===== config.mk =====
export PLATFORM = asap7
export DESIGN_NAME = pc_stall_counter_flat
export DESIGN_NICKNAME = d
export VERILOG_FILES = /design/src/rtl/pc_stall_counter_if.sv /design/src/rtl/pc_stall_counter.sv /design/src/flat_wrapper.sv
export SDC_FILE = /design/constraint.sdc
export NUM_CORES = 1
export LEC_CHECK = 0
export BUFFER_PORTS_ARGS = -buffer_cell BUFx2_ASAP7_75t_R
export CAP_MARGIN = 20
export CORE_UTILIZATION = 45
export CORNER = TC
export DETAILED_ROUTE_END_ITERATION = 12
export PLACE_DENSITY = 0.79
export SLEW_MARGIN = 20
export SYNTH_ARGS = -nofsm -noshare
export SYNTH_HDL_FRONTEND = slang
export SYNTH_SLANG_ARGS = --single-unit

===== constraint.sdc =====
# times in ps, capacitances in fF
create_clock -name clk -period 300 [get_ports clk]
set_clock_uncertainty 20 [all_clocks]
set_input_delay 30 -clock clk [delete_from_list [all_inputs] [get_ports clk]]
set_output_delay 30 -clock clk [all_outputs]
set_load 3 [all_outputs]

===== src/rtl/pc_stall_counter_if.sv =====
// Request/status bundle between the stall requesters and the PC-enable counter.
// master = requester side (control unit), slave = the counter itself.
interface pc_stall_counter_if #(
    parameter int CNT_W   = 3,
    parameter int NUM_REQ = 2
);
    // Requests are level signals with edge semantics: a 0->1 step on delayEn[i]
    // is one request carrying delayLen[i*CNT_W +: CNT_W]; there is no ready, the
    // counter always accepts or drops (reqDropped) in the cycle the edge is seen.
    logic [NUM_REQ-1:0]       delayEn;
    logic [NUM_REQ*CNT_W-1:0] delayLen;
    logic                     cancel;
    logic                     pcEn;
    logic                     busy;
    logic                     done;
    logic [CNT_W-1:0]         remaining;
    logic                     reqDropped;
    logic                     state_dbg;

    modport master (
        output delayEn, delayLen, cancel,
        input  pcEn, busy, done, remaining, reqDropped, state_dbg
    );

    modport slave (
        input  delayEn, delayLen, cancel,
        output pcEn, busy, done, remaining, reqDropped, state_dbg
    );
endinterface


===== src/rtl/pc_stall_counter.sv =====
// Holds the PC enable low for a programmable number of cycles after any
// request edge, with optional retrigger/extend, cancel and status pulses.
module pc_stall_counter #(
    parameter int CNT_W   = 3,
    parameter int NUM_REQ = 2,
    parameter int RETRIG  = 1
) (
    input  logic                 clk,
    input  logic                 rst,
    pc_stall_counter_if.slave    bus
);

    typedef enum logic {
        IDLE  = 1'b0,
        STALL = 1'b1
    } state_t;

    state_t               state_q, state_d;
    logic [CNT_W-1:0]     count_q, count_d;
    logic [NUM_REQ-1:0]   prev_en_q, prev_en_d;
    logic                 done_q, done_d;
    logic                 drop_q, drop_d;

    logic [NUM_REQ-1:0]   edge_v;
    logic [CNT_W-1:0]     l_new;
    logic [CNT_W-1:0]     dec;
    logic [CNT_W-1:0]     nxt;

    always_ff @(posedge clk or posedge rst) begin
        if (rst) begin
            state_q   <= IDLE;
            count_q   <= '0;
            prev_en_q <= '1;
            done_q    <= 1'b0;
            drop_q    <= 1'b0;
        end else begin
            state_q   <= state_d;
            count_q   <= count_d;
            prev_en_q <= prev_en_d;
            done_q    <= done_d;
            drop_q    <= drop_d;
        end
    end

    // Largest requested length among channels that saw an edge; 0 if none did.
    always_comb begin
        edge_v = bus.delayEn & ~prev_en_q;
        l_new  = '0;
        for (int i = 0; i < NUM_REQ; i++) begin
            if (edge_v[i] && (bus.delayLen[i*CNT_W +: CNT_W] > l_new)) begin
                l_new = bus.delayLen[i*CNT_W +: CNT_W];
            end
        end
    end

    always_comb begin
        state_d   = state_q;
        count_d   = count_q;
        prev_en_d = bus.delayEn;
        done_d    = 1'b0;
        drop_d    = 1'b0;
        dec       = count_q - CNT_W'(1);
        nxt       = dec;

        case (state_q)
            IDLE: begin
                if (l_new != '0) begin
                    state_d = STALL;
                    count_d = l_new;
                end
            end
            STALL: begin
                if (bus.cancel) begin
                    state_d = IDLE;
                    count_d = '0;
                    drop_d  = (l_new != '0);
                end else begin
                    if (l_new != '0) begin
                        if (RETRIG != 0) begin
                            if (l_new > dec) nxt = l_new;
                        end else begin
                            drop_d = 1'b1;
                        end
                    end
                    if (nxt == '0) begin
                        state_d = IDLE;
                        count_d = '0;
                        done_d  = 1'b1;
                    end else begin
                        count_d = nxt;
                    end
                end
            end
            default: begin
                state_d = IDLE;
                count_d = '0;
            end
        endcase
    end

    assign bus.pcEn       = (state_q == IDLE);
    assign bus.busy       = (state_q == STALL);
    assign bus.done       = done_q;
    assign bus.remaining  = count_q;
    assign bus.reqDropped = drop_q;
    assign bus.state_dbg  = logic'(state_q);

endmodule


===== src/flat_wrapper.sv =====
// flat-port wrapper written by rule: the top's interface ports become plain ports
module pc_stall_counter_flat 
#(
    parameter int CNT_W   = 3,
    parameter int NUM_REQ = 2,
    parameter int RETRIG  = 1
)
  (clk, rst, bus_delayEn, bus_delayLen, bus_cancel, bus_pcEn, bus_busy, bus_done, bus_remaining, bus_reqDropped, bus_state_dbg);
  pc_stall_counter_if #(.CNT_W(CNT_W), .NUM_REQ(NUM_REQ)) bus_i ();
  input  logic clk;
  input  logic rst;
  input wire logic [$bits(bus_i.delayEn)-1:0] bus_delayEn;
  input wire logic [$bits(bus_i.delayLen)-1:0] bus_delayLen;
  input wire logic [$bits(bus_i.cancel)-1:0] bus_cancel;
  output wire logic [$bits(bus_i.pcEn)-1:0] bus_pcEn;
  output wire logic [$bits(bus_i.busy)-1:0] bus_busy;
  output wire logic [$bits(bus_i.done)-1:0] bus_done;
  output wire logic [$bits(bus_i.remaining)-1:0] bus_remaining;
  output wire logic [$bits(bus_i.reqDropped)-1:0] bus_reqDropped;
  output wire logic [$bits(bus_i.state_dbg)-1:0] bus_state_dbg;
  assign bus_i.delayEn = bus_delayEn;
  assign bus_i.delayLen = bus_delayLen;
  assign bus_i.cancel = bus_cancel;
  assign bus_pcEn = bus_i.pcEn;
  assign bus_busy = bus_i.busy;
  assign bus_done = bus_i.done;
  assign bus_remaining = bus_i.remaining;
  assign bus_reqDropped = bus_i.reqDropped;
  assign bus_state_dbg = bus_i.state_dbg;
  pc_stall_counter #(.CNT_W(CNT_W), .NUM_REQ(NUM_REQ), .RETRIG(RETRIG)) u_core (.clk(clk), .rst(rst), .bus(bus_i));
endmodule

==> flow_metrics.tcl, run 1 <==
set metrics [dict create \
    run_status "finished, violations left" \
    violations "negative setup slack" \
    synth_ff_type "DFFASRHQNx1" \
    slew_viol_final 0 \
    cp.arrival_ps 323 \
    routed-via-count 995 \
    period_needed_ps 324 \
    first_iter_violations 10 \
    crit_path_top_delay_cell "DFFASRHQNx1" \
    tightestPinTransition_ps 78.8 \
    synthTopCellsByArea "DFFASRHQNx1, INVx1, AO21x1" \
    finalPower_uw 205 \
    path_buf_inv 0 \
    grt_max_degree 9 \
    cts-root-buf "BUFx2" \
    core_area_um2 24.4 \
    antenna_cells 0 \
    clk_pin_slew_ps 15 \
    cp_max_fo 5 \
    dpl.hpwl_um 201 \
    crit_chain "AND2x4, AO31x2, AO31x2, AO32x2, AOI21x1, AND5x2, AND3x2" \
    path_class "flip-flop to flip-flop" \
    finalHoldViolations 0 \
    viasPerCell 5.75 \
    syn_to_final_growth_pct 40.8 \
    power.leakage_uw 0.0114 \
    die_h_um 7.06 \
    rsz0062_at_grt "yes" \
    synth_common_cells "INVx1, DFFASRHQNx1, AO21x1" \
    ir_worst_vdd_v 0.00546 \
    seqCellArea_um2 3.03 \
    drt-pass1-iter-count 2 \
    h-tree-depth 1 \
    rows 18 \
    slowest_delay_ps 74 \
    start_util_pct 47.1 \
    ant_nets 0 \
    syn_area_um2 11.5 \
    grt_pass1_wl_um 418 \
    synth_top_area_share_pct 26.4 \
    cp_data_required_time_ps 299 \
    final_util_pct 66.4 \
    die_area_um2 49.8 \
    synthArstFlopShare_pct 100 \
    maxCapViolations 0 \
    cts_buffer_depth 2 \
    synth_cells 87 \
    reg2regPathDepth 7 \
    cts.sinks 8 \
    dpl-instance-area_um2 15.3 \
    setup_slack_ps -23.8 \
    design_area_um2 16.2 \
    grt_pass1_vias 995 \
    comb_power_share_pct 63.3 \
    setup_viol 4 \
    synth_cell_types 36 \
    clk_latency_ps 37 \
    io_pins 19 \
    yosysTopAreaCell "DFFASRHQNx1" \
    path_delay_family "compound AO/OA/AOI/OAI gates" \
    dp_cells 162 \
    yosysSeqAreaShare_pct 26.4 \
    power-per-cell-area_nw_per_um2 12700 \
    hold_class "input pin to asynchronous set/reset pin" \
    end_kind "flip-flop" \
    post-synth-top-count-cell "INVx1" \
    finalNetCount 150 \
    cts_buffers 3 \
    syn-mean-instance-area_um2 0.132 \
    drive_gt1_share_pct 51.8 \
    ys_ff_latch 8 \
    fmax_mhz 3090 \
    final_cells 173 \
    die_w_um 7.06 \
    slew_headroom_pct 75.4 \
    routedWlPerCell_um 1.38 \
    setup_tns_ps -59.7 \
    yosysWarnings 1 \
    pwr-share-seq_pct 26.9 \
    drt-total-wl_um 239 \
    cts_tree "built" \
    intPower_uw 112 \
    port_buffers 18 \
    swShare_pct 45.2 \
    grt_remaining_overflow 0 \
    gp_congestion 0.474 \
    drc 0 \
    clkPwrFrac_pct 9.8 \
    num-fill-cells 127 \
    fin_crit_sh_pct 108 \
    grt_usage_pct 6.50 \
    cp-start-kind "flip-flop" \
    multi_input_area_um2 7.13 \
    critical_path_depth 7 \
    critPathMostFrequentCell "AO31x2" \
    switching_power_uw 92.8 \
]
worst paths after layout:
| check | from | to | slack (ps) |
|---|---|---|---|
| setup / recovery | u_core.prev_en_q[0] | u_core.bus.done | -24 |
| hold / removal | rst | u_core.bus.busy | 4 |
| setup reg to reg | u_core.prev_en_q[0] | u_core.bus.done | -24 |
| hold reg to reg | u_core.bus.busy | u_core.bus.remaining[1] | 68 |
| max in group asynchronous | rst | u_core.prev_en_q[0] | 213 |
| min in group clk | bus_delayEn[1] | u_core.prev_en_q[1] | 9 |
area by class of cell:
cell class / instances / area share (%)
timing repair buffer: 45 / 22.6
clock buffer: 3 / 1.35
multi-input combinational: 56 / 44.0
sequential: 8 / 18.7
tap: 36 / 6.48
tie: 8 / 2.16
inverter: 17 / 4.68
registers in the layout, indices dropped and copies added, names as in the netlist:
name and flops:
u_core.bus.busy 1, u_core.bus.done 1, u_core.bus.remaining 3, u_core.bus.reqDropped 1, u_core.prev_en_q 2
repair_timing:
item	CTS	global route
hold buffers	5	0
setup buffers	1	2
endpoints found under the hold margin	12	0
endpoints found under the setup margin	4	4
gates resized for setup	2	0
pin swaps	4	6
power by group through the flow:
| stage | clock [uW] | sequential, uW | combinational [uW] |
|---|---|---|---|
| floorplan | 0 | 51.5 | 104 |
| global placement | 0 | 55.1 | 126 |
| detailed placement | 0 | 55.7 | 128 |
| CTS | 20.4 | 55.1 | 130 |
| global route | 21.6 | 56.3 | 136 |
| finish | 20.1 | 55.2 | 130 |
kinds of logic after synthesis:
kind of cell / share of synthesized area [%]
compound gates: 38.3
xor+xnor: 1.39
buf+inv: 11.5
other cells: 0.380
flops: 26.4
simple gates: 22.1
through the flow:
step,hold WS [ps],setup WS (ps)
after floorplan,-0.376,-21.3
after global placement,21.8,-21.6
after detailed placement,22.3,-27.2
after CTS,2.77,-26.1
after global routing,4.08,-28.9
final,4.05,-23.8
worst min-delay path: stages:
cell,delay [ps]
BUFx2,15
BUFx2,17
INVx1,32
layout by cell type (no fill, tap or decap), types with 2 or more instances in the layout:
cell,n
AO22x1,2
AOI22x1,2
AO31x2,2
OAI21x1,3
OR3x1,2
BUFx2,26
DFFASRHQNx1,8
INVx1,16
OR2x2,2
AND3x1,3
TIEHIx1,8
AO32x1,2
AO211x2,2
AOI21x1,3
OA31x2,2
BUFx3,21
AND3x2,2
AND2x2,3
NAND2x1,5
OR4x1,2
AO21x1,6
metal layers:
layer	GRT usage, %	vias to the layer above	part of all wire (%)	wire length, um
M4	2.92	11	7.9	19
M3	14.5	52	55	131
M6	0	0	0	0
M5	1.28	0	2.5	6
M2	12.8	531	34	81
M1	-	401	-	-
M7	0	-	0	0
(Power assumes the default switching activity.)
==> run 2: changes to the inputs <==
--- a/config.mk
+++ b/config.mk
@@ -5,12 +5,15 @@
 export SDC_FILE = /design/constraint.sdc
 export NUM_CORES = 1
 export LEC_CHECK = 0
+export ABC_AREA = 1
 export BUFFER_PORTS_ARGS = -buffer_cell BUFx2_ASAP7_75t_R
 export CAP_MARGIN = 20
+export CORE_MARGIN = 1
 export CORE_UTILIZATION = 45
 export CORNER = TC
 export DETAILED_ROUTE_END_ITERATION = 12
 export PLACE_DENSITY = 0.79
+export REMOVE_ABC_BUFFERS = 1
 export SLEW_MARGIN = 20
 export SYNTH_ARGS = -nofsm -noshare
 export SYNTH_HDL_FRONTEND = slang
==> run 2 against run 1 <==
Net effect: the flow still finishes with violations (negative setup slack); register-to-register slack got worse by 40 ps; power is 38% higher; hold slack got worse by 1.8 ps; synthesized cell count up 36%; cell area rose by 18%; synthesized area rose by 12%; critical path depth is 6 higher; sequential power is 8.0% lower; cell count is 27% higher; combinational power rose by 64%; setup slack lost 40 ps; via count increased by 15%; critical path type unchanged; largest cell class unchanged.
==> flow_metrics.tcl, run 2 <==
set metrics [dict create \
    run_status "finished, violations left" \
    violations "negative setup slack" \
    syn_to_final_growth_pct 48.5 \
    synth_cells 118 \
    slew_headroom_pct 77.2 \
    setup_slack_ps -63.9 \
    layout_commonest_cell "BUFx3" \
    routed-via-count 1149 \
    post-synth-top-count-cell "INVx1" \
    cts_tree "built" \
    tightestPinTransition_ps 73.1 \
    period_needed_ps 364 \
    grt_max_degree 9 \
    final_cell_mix "BUFx3, BUFx2, INVx1" \
    synth_common_cells "INVx1, AOI21x1, NAND2x1, NOR2x1, OAI21x1" \
    synth_ff_type "DFFASRHQNx1" \
    ys_ff_latch 8 \
    fin_crit_sh_pct 121 \
    finalHoldViolations 0 \
    h-tree-depth 1 \
    dr_wl_m3_um 145 \
    start_util_pct 47.4 \
    synthArstFlopShare_pct 100 \
    cp_data_required_time_ps 299 \
    wl_m4_um 18 \
    clk_pin_slew_ps 15 \
    drc 0 \
    timing.hold.ws_ps 2.22 \
    cts.sinks 8 \
    yosysSeqAreaShare_pct 23.6 \
    end_kind "flip-flop" \
    grt_usage_pct 6.46 \
    first_iter_violations 0 \
    power.leakage_uw 0.0151 \
    dp_cells 206 \
    rsz0062_at_grt "yes" \
    grt_pass1_wl_um 442 \
    synth_top_area_share_pct 23.6 \
    viasPerCell 5.22 \
    yosysWarnings 1 \
    cp_max_fo 7 \
    dpl.hpwl_um 215 \
    drt-pass1-iter-count 1 \
    rows 19 \
    die_w_um 7.35 \
    cts_buffer_depth 2 \
    synthTopCellsByArea "DFFASRHQNx1, AOI21x1, OAI21x1" \
    synth_cell_types 18 \
    antenna_cells 0 \
    fmax_mhz 2750 \
    io_pins 19 \
    ir_worst_vdd_v 0.00578 \
    setup_viol 6 \
    num-fill-cells 140 \
    cts-root-buf "BUFx2" \
    die_area_um2 54.0 \
    slew_viol_final 0 \
    cts_buffers 3 \
    hold_class "input pin to asynchronous set/reset pin" \
    gp_congestion 0.480 \
    final_cells 220 \
    maxCapViolations 0 \
    cp.arrival_ps 363 \
    dpl_worst_slack_ps -66.1 \
    grt_remaining_overflow 0 \
    power-per-cell-area_nw_per_um2 14800 \
    syn_area_um2 12.9 \
    syn-mean-instance-area_um2 0.109 \
    setup_tns_ps -315 \
    wl_m2_um 82 \
    drt-total-wl_um 257 \
    drive_gt1_share_pct 44.0 \
    finalNetCount 195 \
    path_class "flip-flop to flip-flop" \
    ant_nets 0 \
    core_area_um2 27.1 \
    routedWlPerCell_um 1.17 \
    grt_pass1_vias 1129 \
    largest_register_ffs 3 \
    die_h_um 7.35 \
    yosysTopAreaCell "DFFASRHQNx1" \
    clk_latency_ps 37 \
    port_buffers 18 \
    cp-start-kind "flip-flop" \
]
[run 2: logic make-up (layout without fill, tap and decap cells)]
kind of cell / count (synthesis) / count (layout) / share of synthesized area (%)
AND/OR/NAND/NOR: 44 / 44 / 34.2
AO/OA/AOI/OAI: 32 / 32 / 28.2
buffers and inverters: 31 / 88 / 11.2
flip-flops: 8 / 8 / 23.6
XOR/XNOR: 2 / 2 / 2.49
other: 1 / 8 / 0.340
[run 2: area by class of cell]
type / count / area (um2) / area share, %
flip-flops and latches: 8 / 3.03 / 15.9
clock buffers: 3 / 0.219 / 1.14
well taps: 38 / 1.11 / 5.80
repair buffers: 56 / 4.61 / 24.1
multi-input cells: 78 / 8.49 / 44.4
tie cells: 8 / 0.350 / 1.83
inverters: 29 / 1.31 / 6.86
[run 2: metrics by stage]
stage | util, % | total power, uW | instance area (um2)
after floorplan | - | 195 | 13.0
after global placement | 65.8 | 248 | 17.9
after detailed placement | 65.8 | 251 | 17.9
after CTS | 69.5 | 278 | 18.9
after global routing | 70.4 | 294 | 19.1
final | 70.4 | 284 | 19.1
[run 2: final timing paths]
check / slack (ps) / to / start / depth (start not counted)
worst max-delay path: -64 / u_core.bus.busy / u_core.prev_en_q[0] / 13
worst min-delay path: 2 / u_core.bus.remaining[2] / rst / 3
worst max register to register: -64 / u_core.bus.busy / u_core.prev_en_q[0] / 13
worst min register to register: 38 / u_core.bus.remaining[2] / u_core.bus.remaining[2] / 1
max in group asynchronous: 216 / u_core.prev_en_q[0] / rst / 3
min in group clk: 7 / u_core.bus.done / bus_cancel / 3
[run 2: metal layers]
| metal | GRT usage (%) | share of wire, % | up-vias |
|---|---|---|---|
| M7 | 0 | 0 | - |
| M6 | 0 | 0 | 0 |
| M5 | 1.65 | 3.9 | 0 |
| M4 | 2.82 | 7.0 | 16 |
| M3 | 14.5 | 56 | 52 |
| M2 | 12.2 | 32 | 600 |
| M1 | - | - | 481 |
[run 2: what timing repair did]
| action | in CTS | in global routing |
|---|---|---|
| pin swaps | 8 | 5 |
| hold endpoints to repair | 12 | 0 |
| gates resized for setup | 3 | 1 |
| hold buffers | 6 | 0 |
| endpoints found under the setup margin | 6 | 6 |
| setup buffers | 3 | 3 |
[run 2: report_power, final]
| part | internal [uW] | total [uW] | switching (uW) | leakage (uW) |
|---|---|---|---|---|
| combinational | 93.0 | 213 | 120 | 0.0136 |
| sequential | 40.2 | 50.8 | 10.6 | 0.00134 |
| clock | 10.2 | 20.4 | 10.2 | 0.000205 |
| total | 143 | 284 | 140 | 0.0151 |
[run 2: worst max-delay path, cell delays in order (launching register included)]
cell         delay [ps]
DFFASRHQNx1          65
NAND2x2              36
NOR2x2               18
AOI21x1              21
OAI21x1              22
NAND2x1              25
AOI21x1              19
AOI21x1              22
INVx1                15
AOI21x1              29
NAND2x2              16
NAND2x2              16
INVx2                 9
AOI21x1              10
==> run 3: changes to the inputs <==
--- a/config.mk
+++ b/config.mk
@@ -12,7 +12,7 @@
 export CORE_UTILIZATION = 45
 export CORNER = TC
 export DETAILED_ROUTE_END_ITERATION = 12
-export PLACE_DENSITY = 0.79
+export PLACE_DENSITY = 0.76
 export REMOVE_ABC_BUFFERS = 1
 export SLEW_MARGIN = 20
 export SYNTH_ARGS = -nofsm -noshare
==> constraint.sdc (replaced) <==
# times in ps, capacitances in fF
create_clock -name clk -period 400 [get_ports clk]
set_clock_uncertainty 20 [all_clocks]
set_input_delay 40 -clock clk [delete_from_list [all_inputs] [get_ports clk]]
set_output_delay 40 -clock clk [all_outputs]
set_load 3 [all_outputs]
==> run 3 against run 2 <==
Net effect: the run now ends clean; sequential power fell by 21%; cell count fell by 13%; maximum frequency fell by 5.1%; count of clock-buffer cells in the layout did not move; combinational power fell by 38%; clock power fell by 25%; sequential cell count did not move; register-to-register slack improved by 81 ps; via count fell by 15%; critical endpoint is now u_core.bus.remaining[1].
==> flow_metrics.tcl, run 3 (synthesized netlist as in run 2, its figures left out) <==
set metrics [dict create \
    period_needed_ps 383 \
    hold_class "input pin to flip-flop" \
    first_iter_violations 26 \
    dr_wl_m3_um 118 \
    grt_usage_pct 5.59 \
    reg2regPathDepth 13 \
    cts.sinks 8 \
    layout_commonest_cell "INVx1" \
    grt_use_m2_pct 10.4 \
    dpl.hpwl_um 192 \
    setup_slack_ps 16.6 \
    crit_path_end "u_core.bus.remaining[1]" \
    cts_buffer_depth 2 \
    use_m3_pct 12.6 \
    grt_pass1_vias 979 \
    run_status "completed" \
    die_area_um2 54.0 \
    io_pins 19 \
    largest_register_ffs 3 \
    grt_pass1_wl_um 376 \
    grt_max_degree 9 \
    die_h_um 7.35 \
    cp.arrival_ps 383 \
    h-tree-depth 1 \
    tightestPinTransition_ps 82.1 \
    finalHoldViolations 0 \
    startpoint "u_core.prev_en_q[0]" \
    clk_pin_slew_ps 14 \
    routedWlPerCell_um 1.12 \
    grt-busiest-layer "M3" \
    port_buffers 18 \
    grt_use_m4_pct 2.25 \
    dpl_worst_slack_ps 7.63 \
    die_w_um 7.35 \
    drive_gt1_share_pct 31.2 \
    antenna_cells 0 \
    fin_crit_sh_pct 95.8 \
    cp_data_required_time_ps 400 \
    ir_worst_vdd_v 0.00436 \
    slew_headroom_pct 74.4 \
    ant_nets 0 \
    wl_m4_um 12 \
    fmax_mhz 2610 \
    wl_m2_um 73 \
    power-per-cell-area_nw_per_um2 11400 \
    cts_buffers 3 \
    finalNetCount 167 \
    final_cells 192 \
    maxCapViolations 0 \
    regToRegSetupSlack_ps 17 \
    viasPerCell 5.08 \
    final_cell_mix "INVx1, BUFx2, NAND2x1, NOR2x1, AOI21x1" \
    dp_cells 181 \
    num-fill-cells 159 \
    worst_r2r_endpoint "u_core.bus.remaining[1]" \
    grt_remaining_overflow 0 \
    core_area_um2 27.1 \
    cp-start-kind "flip-flop" \
    power.leakage_uw 0.0112 \
    r2r-start "u_core.prev_en_q[0]" \
    final_util_pct 60.7 \
    cp_max_fo 7 \
    path_class "flip-flop to flip-flop" \
    cts-root-buf "BUFx2" \
    cts.repair.resized 0 \
    rows 19 \
    setup_viol 0 \
    drt-total-wl_um 215 \
    routed-via-count 975 \
    hold_depth 2 \
    end_kind "flip-flop" \
    gp_congestion 0.481 \
    cts_tree "built" \
    syn_to_final_growth_pct 28.1 \
    drc 0 \
    clk_latency_ps 38 \
    start_util_pct 47.4 \
    drt-pass1-iter-count 2 \
    slew_viol_final 0 \
]
==> run 3: worst max-delay path: stages (launching register included) <==
cell,delay (ps)
DFFASRHQNx1,66
NAND2x2,34
BUFx3,27
NOR3x1,12
NOR2x1,14
OAI21x1,17
NAND2x1,28
AOI21x1,21
AOI21x1,26
OAI21x1,33
BUFx3,29
NOR2x1,11
OAI21x1,12
AOI21x1,15
==> run 3: layout make-up <==
cell class | count | area, um2 | share of cell area [%]
timing repair buffer | 28 | 2.13 | 12.9
inverter | 29 | 1.30 | 7.87
multi-input combinational | 78 | 8.35 | 50.7
tap | 38 | 1.11 | 6.72
tie | 8 | 0.350 | 2.12
sequential | 8 | 3.03 | 18.4
clock buffer | 3 | 0.219 | 1.33
==> run 3: how the worst min path moves through the flow <==
| stage | startpoint | endpoint | slack [ps] |
|---|---|---|---|
| after detailed placement | bus_delayEn[1] | u_core.prev_en_q[1] | 27 |
| final | bus_delayEn[1] | u_core.prev_en_q[1] | 2 |
| after floorplan | bus_delayEn[0] | u_core.prev_en_q[0] | 10 |
| after global placement | bus_delayEn[1] | u_core.prev_en_q[1] | 26 |
| after global routing | bus_delayEn[1] | u_core.prev_en_q[1] | 0.6 |
| after CTS | bus_delayEn[1] | u_core.prev_en_q[1] | 2 |
==> run 3: per-layer routing <==
metal  share of wire, %  up-vias
M1                    -      423
M2                   34      504
M3                   55       32
M4                  5.6       16
M5                  5.1        0
M6                    0        0
M7                    0        -
==> run 3: power breakdown <==
part           switching [uW]  leakage [uW]  total (uW)  internal [uW]
logic                    79.9       0.00969         132           51.9
registers                10.2       0.00134        40.3           30.2
clock network            7.72      0.000205        15.4           7.65
total                    97.8        0.0112         188           89.7
==> run 3: timing repair <==
item | 4_1_cts | 5_1_grt
hold buffers | 4 | 0
endpoints found under the setup margin | 0 | 2
setup buffers | 0 | 4
hold endpoints to repair | 9 | 0
==> run 3: stage by stage <==
stage          hold slack [ps]  setup TNS (ps)  cell area, um2  total power (uW)
6_report                  1.93               0            16.5               188
5_1_grt                  0.554          -0.565            16.5               196
4_1_cts                   2.01               0            16.1               185
3_5_place_dp              26.5               0            15.6               170
3_3_place_gp              26.5               0            15.6               168
2_1_floorplan             9.62               0            13.0               146
